<file path="src/rtl/charge_seq_pkg.sv">
// Shared types and default parameter values for the charge/discharge sequencer.
package charge_seq_pkg;

  typedef enum logic [1:0] {IDLE, CHARGE, RUN} state_e;

  localparam int unsigned DEF_N_CH   = 4;
  localparam int unsigned DEF_FC_LEN = 2;
  localparam int unsigned DEF_TO_W   = 16;
  localparam bit          DEF_RETRIG = 1'b0;

endpackage

</file>
<file path="src/rtl/sync_2ff.sv">
// Parametrised-width two-flop synchroniser with asynchronous active-low reset.
module sync_2ff #(
  parameter int unsigned WIDTH = 1
) (
  input  logic             i_clk,
  input  logic             i_reset_n,
  input  logic [WIDTH-1:0] i_d,
  output logic [WIDTH-1:0] o_q
);

  logic [WIDTH-1:0] r_meta;
  logic [WIDTH-1:0] r_sync;

  always_ff @(posedge i_clk or negedge i_reset_n) begin
    if (!i_reset_n) begin
      r_meta <= '0;
      r_sync <= '0;
    end else begin
      r_meta <= i_d;
      r_sync <= r_meta;
    end
  end

  assign o_q = r_sync;

endmodule

</file>
<file path="src/rtl/charge_discharge_seq.sv">
// Start/charge/discharge sequencer: synchronised start, fixed first-charge pulse,
// per-channel discharge hold released by counter completion or run timeout.
module charge_discharge_seq
  import charge_seq_pkg::*;
#(
  parameter int unsigned N_CH   = DEF_N_CH,
  parameter int unsigned FC_LEN = DEF_FC_LEN,
  parameter int unsigned TO_W   = DEF_TO_W,
  parameter bit          RETRIG = DEF_RETRIG
) (
  input  logic            i_clk,
  input  logic            i_reset_n,
  input  logic            i_start,
  input  logic            i_arm,
  input  logic [N_CH-1:0] i_reset_ch,
  input  logic [TO_W-1:0] i_timeout,
  output logic            o_first_charge,
  output logic [N_CH-1:0] o_discharge,
  output logic            o_startcounter,
  output logic            o_busy,
  output logic            o_overrun,
  output logic [N_CH-1:0] o_timeout_ch
);

  localparam int unsigned CHG_W = (FC_LEN > 1) ? $clog2(FC_LEN) : 1;
  localparam logic [CHG_W-1:0] CHG_LOAD = CHG_W'(FC_LEN - 1);

  state_e            r_state;
  logic              r_sync_d;
  logic [CHG_W-1:0]  r_chg_cnt;
  logic [TO_W-1:0]   r_run_cnt;
  logic              r_first_charge;
  logic [N_CH-1:0]   r_discharge;
  logic              r_startcounter;
  logic              r_busy;
  logic              r_overrun;
  logic [N_CH-1:0]   r_timeout_ch;

  logic              w_sync;
  logic              w_start_edge;
  logic              w_accept;
  logic              w_to_hit;
  logic [N_CH-1:0]   w_dis_after_rst;
  logic [N_CH-1:0]   w_dis_next;
  logic [N_CH-1:0]   w_to_set;

  sync_2ff #(
    .WIDTH (1)
  ) u_start_sync (
    .i_clk     (i_clk),
    .i_reset_n (i_reset_n),
    .i_d       (i_start),
    .o_q       (w_sync)
  );

  always_comb begin
    w_start_edge    = w_sync & ~r_sync_d;
    w_accept        = w_start_edge && i_arm && ((r_state == IDLE) || RETRIG);
    w_to_hit        = (i_timeout != '0) && (r_run_cnt == (i_timeout - TO_W'(1)));
    // Completion pulses are applied before the timeout so they win on a tie.
    w_dis_after_rst = r_discharge & ~i_reset_ch;
    w_dis_next      = w_to_hit ? '0 : w_dis_after_rst;
    w_to_set        = w_to_hit ? w_dis_after_rst : '0;
  end

  always_ff @(posedge i_clk or negedge i_reset_n) begin
    if (!i_reset_n) begin
      r_state        <= IDLE;
      r_sync_d       <= 1'b0;
      r_chg_cnt      <= '0;
      r_run_cnt      <= '0;
      r_first_charge <= 1'b0;
      r_discharge    <= '0;
      r_startcounter <= 1'b0;
      r_busy         <= 1'b0;
      r_overrun      <= 1'b0;
      r_timeout_ch   <= '0;
    end else begin
      r_sync_d  <= w_sync;
      r_overrun <= w_start_edge && (r_state != IDLE);
      if (w_accept) begin
        r_state        <= CHARGE;
        r_chg_cnt      <= CHG_LOAD;
        r_timeout_ch   <= '0;
        r_first_charge <= 1'b1;
        r_discharge    <= '1;
        r_startcounter <= 1'b0;
        r_busy         <= 1'b1;
      end else begin
        unique case (r_state)
          IDLE: begin
          end
          CHARGE: begin
            if (r_chg_cnt == '0) begin
              r_state        <= RUN;
              r_run_cnt      <= '0;
              r_first_charge <= 1'b0;
              r_startcounter <= 1'b1;
            end else begin
              r_chg_cnt <= r_chg_cnt - CHG_W'(1);
            end
          end
          RUN: begin
            if (r_run_cnt != '1) begin
              r_run_cnt <= r_run_cnt + TO_W'(1);
            end
            r_discharge  <= w_dis_next;
            r_timeout_ch <= r_timeout_ch | w_to_set;
            if (w_dis_next == '0) begin
              r_state        <= IDLE;
              r_startcounter <= 1'b0;
              r_busy         <= 1'b0;
            end
          end
          default: r_state <= IDLE;
        endcase
      end
    end
  end

  assign o_first_charge = r_first_charge;
  assign o_discharge    = r_discharge;
  assign o_startcounter = r_startcounter;
  assign o_busy         = r_busy;
  assign o_overrun      = r_overrun;
  assign o_timeout_ch   = r_timeout_ch;

endmodule

</file>
<file path="config.mk">
export PLATFORM = ihp-sg13g2
export DESIGN_NAME = charge_discharge_seq
export DESIGN_NICKNAME = d
export VERILOG_FILES = /design/src/rtl/charge_seq_pkg.sv /design/src/rtl/sync_2ff.sv /design/src/rtl/charge_discharge_seq.sv
export SDC_FILE = /design/constraint.sdc
export NUM_CORES = 1
export LEC_CHECK = 0
export BUFFER_PORTS_ARGS = -buffer_cell sg13g2_buf_2
export CORE_UTILIZATION = 58
export DETAILED_ROUTE_END_ITERATION = 6
export PLACE_DENSITY = 0.79
export SYNTH_ARGS = -nofsm -noshare
export SYNTH_HDL_FRONTEND = slang
export SYNTH_SLANG_ARGS = --single-unit
</file>
<file path="constraint.sdc">
create_clock -name i_clk -period 2.2 [get_ports i_clk]
set_clock_uncertainty 0.2 [all_clocks]
set_input_delay 0.44 -clock i_clk [delete_from_list [all_inputs] [get_ports i_clk]]
set_output_delay 0.44 -clock i_clk [all_outputs]
set_load 0.01 [all_outputs]
</file>
==> out/results.txt <==
Net switching fraction of the power: 26.2%. The classification of the worst-slack hold path is register to register. For the cell internal power dissipation, the log shows 1.30 mW.

In this run, post-CTS repair resized a total of 0 instances. The run gives 0 as the max-fanout violation count. The most prevalent standard cell on the critical path was sg13g2_or4_1. The floorplan has 21 rows. The run gives 14000 um^2 as the overall die area. The tools report the placer's final routability congestion estimate as 0.454.

After clock tree synthesis, the clock-pin slew on the worst setup and hold paths is 0.04 ns. The tools report the capturing element of the worst setup path as r_run_cnt[7]. Setup repair after global routing left no endpoint under its margin.

Data on the critical path is required at its endpoint by 2.09 ns. Post-CTS repair timing setup buffer count: 0. The library cell contributing the largest single delay on the critical path is sg13g2_or4_1. The run gives 11600 um as the wire length of the first global-routing pass.

After the last flow step, the layout net total stands at 337. Leading cell type in the layout, fill and taps excluded: sg13g2_buf_2. The register-to-register path setup slack was 0.30 ns; the slew at the pin with the worst max-slew slack was 0.371 ns. After synthesis, the netlist uses 32 different library cells. The average routed wire per standard cell was 22.5 um; the number of cells in the finished layout apart from fillers was 317. The tools report the number of global-route vias before repair as 1919. The tools report the HPWL reported at the end of detailed placement as 5500 um.

The logs give 3.45 mV for the worst IR drop on VDD and 0.00951 ns for the hold slack. The die is 118 um wide. The number of maximum-capacitance violations was 0; the number of nets with antenna violations after detailed routing was 0. Dividing total power by cell area gives a power density of 393 nW/um^2. TritonCTS built the clock tree. Entering global routing, the biggest net connects 9 pins.

The fraction of layout instances using a drive strength above 1 is 16.1%, and the number of warnings printed during yosys synthesis is 1. For the initial antenna violation count, the log shows 0. The count of inserted tapcells was 0.

In this run the critical register-to-register path is captured at r_run_cnt[7]. The tools report the total power draw as 1.76 mW. The logs give 61.2% for the starting utilization of the core area and 34 for the count of clock tree sinks. The area of the mapped netlist was 4010 um^2. The floorplan step set the die height to 118 um.

The logs give 0 for the antenna cell count and 4 for the number of search-and-repair iterations in the first detailed-routing pass. Of the total power, registers draw 57.8%. The kind of launch point of the worst setup path was a register.

Counting every net in the synthesized netlist gives 288. The H-tree was split into 3 levels. The root buffer cell chosen for the clock tree is sg13g2_buf_4. Combinational share of power: 24.9%. The mean area per synthesized cell came out at 15.2 um^2.

Number of DRC markers in iteration 0: 93. Relative to the synthesized area, the layout overhead comes to 11.5%. After layout, the worst path uses 86.5% of the clock period. The clock passes through at most 2 buffers.

The tools report the launching instance or port of the critical path as r_run_cnt[0]. For the number of placed instances with taps included, the log shows 301. The run gives 0 as the final-report max-slew violation count. Leakage power summed over all cells: 150 nW.

The signal on the critical path passes through nand3_1 -> or4_1 -> or4_1 -> a21oi_2 -> buf_2 -> a21oi_1 -> o21ai_1. The logs give 68.2% for the final core utilization and 41.5% for the portion of the post-synthesis area used by sequential elements. The startpoint identified for the worst hold timing path is u_start_sync.o_q. The number of buffer cells added on primary ports was 35. For this run, the top clock speed supported by timing is 525 MHz. Pin placement for this block handled 36 I/O pins. The number of remaining DRC errors is 0. After layout, the worst setup slack is 0.297 ns.

By startpoint and endpoint, the worst setup path is classified as register to register. Core footprint: 6550 um^2. The later pin in the worst-skew pair is clocked with a latency of 0.22 ns. In the routed layout, each cell is associated on average with a via count of 6.37. Setup total negative slack on the finished layout was measured at 0 ns.

The number of instances in the synthesized netlist is 264. In this run, the clock network consumes 17.3% of the power. Once layout is done, the placed cells without fillers occupy 4470 um^2. The library cells used most frequently in the layout, excluding fill and tap cells, are sg13g2_buf_2 (36), sg13g2_dfrbpq_1 (34), sg13g2_o21ai_1 (27). On the worst path, the slowest cell contributes a delay of 0.28 ns. The detailed-route wire length is 7120 um. After detailed placement, the total cell area comes to 4290 um^2.

The logs give 2019 for the via total after detailed routing and 0 for the number of endpoints with negative hold slack in the final report. The number of synthesized register bits is 34. The flow ran to the end, and the final reports show no timing, DRC or antenna violations. The worst path in the final design needs a cycle of 1.90 ns, including I/O delays and setup. Setup violations remaining at the end of the flow were counted as 0. The category of the worst setup path capture point is a register. The tools report the number of buffers added to fix hold violations after cts as 1. The total routing usage reported by global routing was 7.31%.

The worst slew slack as a fraction of its limit was 85.2%; the largest fanout of any net on the critical path was 8. At the placement stage, the worst setup path has a slack of 0.219 ns. Total congestion overflow after global routing: 0.

In this run the critical register-to-register path is launched from r_run_cnt[0]. The number of cells on the worst reg-to-reg path is 7. Summed over all nets, the switching power comes to 0.460 mW. For the critical path arrival, the log shows 1.79 ns. Buffers inserted during clock tree synthesis total 9.
-- cells by family after synthesis --
logic type / count (synthesis) / synth area share (%)
flops: 34 / 41.5
buf+inv: 21 / 4.53
simple gates: 134 / 33.3
compound gates: 60 / 15.0
mux: 3 / 1.36
xor+xnor: 12 / 4.34
-- registers in the layout (all words and copies together), names as in the netlist --
register and cells:
o_busy 1, o_discharge 4, o_first_charge 1, o_overrun 1
o_startcounter 1, o_timeout_ch 4, r_chg_cnt 1, r_run_cnt 16
r_state 2, r_sync_d 1, u_start_sync.o_q 1, u_start_sync.r_meta 1
-- layer usage --
layer | GRT usage, % | wire length, um
Metal5 | 0 | 4
Metal2 | 20.2 | 4020
Metal4 | 0 | 246
Metal3 | 10.3 | 2850
-- how the worst min path moves through the flow --
| stage | endpoint | depth (start not counted) | slack [ns] |
|---|---|---|---|
| floorplan | u_start_sync.o_q | 0 | -0.02 |
| global placement | u_start_sync.o_q | 0 | -0.02 |
| detailed placement | u_start_sync.o_q | 0 | -0.01 |
| CTS | r_sync_d | 0 | 0.01 |
| global route | r_sync_d | 0 | 0.02 |
| finish | r_sync_d | 0 | 0.01 |
-- cell usage after synthesis --
master	instances	share of area [%]
sg13g2_nand2b_2	1	0.36
sg13g2_or2_1	2	0.45
sg13g2_nor2_1	18	3.3
sg13g2_nand3_1	15	3.4
sg13g2_nor4_2	1	0.54
sg13g2_nor2b_1	6	1.4
sg13g2_and2_1	6	1.4
sg13g2_nand2_1	19	3.4
sg13g2_nor3_2	2	0.81
sg13g2_nand3b_1	5	1.6
sg13g2_nor4_1	8	2.2
sg13g2_dfrbpq_1	34	42
sg13g2_mux2_1	3	1.4
sg13g2_or3_1	4	1.3
sg13g2_buf_4	2	0.72
sg13g2_buf_8	2	1.2
sg13g2_xor2_1	3	1.1
sg13g2_a21oi_1	16	3.6
sg13g2_and4_1	6	2.2
sg13g2_or4_1	8	2.9
sg13g2_nand2b_1	14	3.2
sg13g2_and3_1	3	0.95
sg13g2_a22oi_1	5	1.4
sg13g2_nor3_1	6	1.4
sg13g2_o21ai_1	27	6.1
sg13g2_inv_1	12	1.6
sg13g2_a21o_1	10	3.2
sg13g2_buf_1	3	0.54
sg13g2_xnor2_1	9	3.3
sg13g2_a21oi_2	2	0.72
sg13g2_nand4_1	10	2.7
sg13g2_buf_2	2	0.45
-- area by class of cell --
| cell class | instances | area [um^2] |
|---|---|---|
| fillers | 332 | 2080 |
| inverters | 12 | 65.3 |
| clock buffers | 9 | 131 |
| flip-flops and latches | 34 | 1670 |
| clock inverters | 6 | 32.7 |
| repair buffers | 47 | 415 |
| multi-input cells | 209 | 2160 |
-- power groups by stage --
stage,registers [mW],clock network (mW),logic (mW)
after global placement,1.02,0,0.433
after detailed placement,1.03,0,0.433
after global routing,1.03,0.335,0.489
final,1.02,0.304,0.438
after CTS,1.02,0.306,0.439
after floorplan,1.02,0,0.329
-- worst max-delay path: cells and delay by family, from the launching register on --
kind	cells	cell delay, ns
flops	1	0.26
simple gates	3	0.76
compound gates	3	0.38
buf+inv	1	0.18
Note: power is estimated with default switching activity, not from simulation.
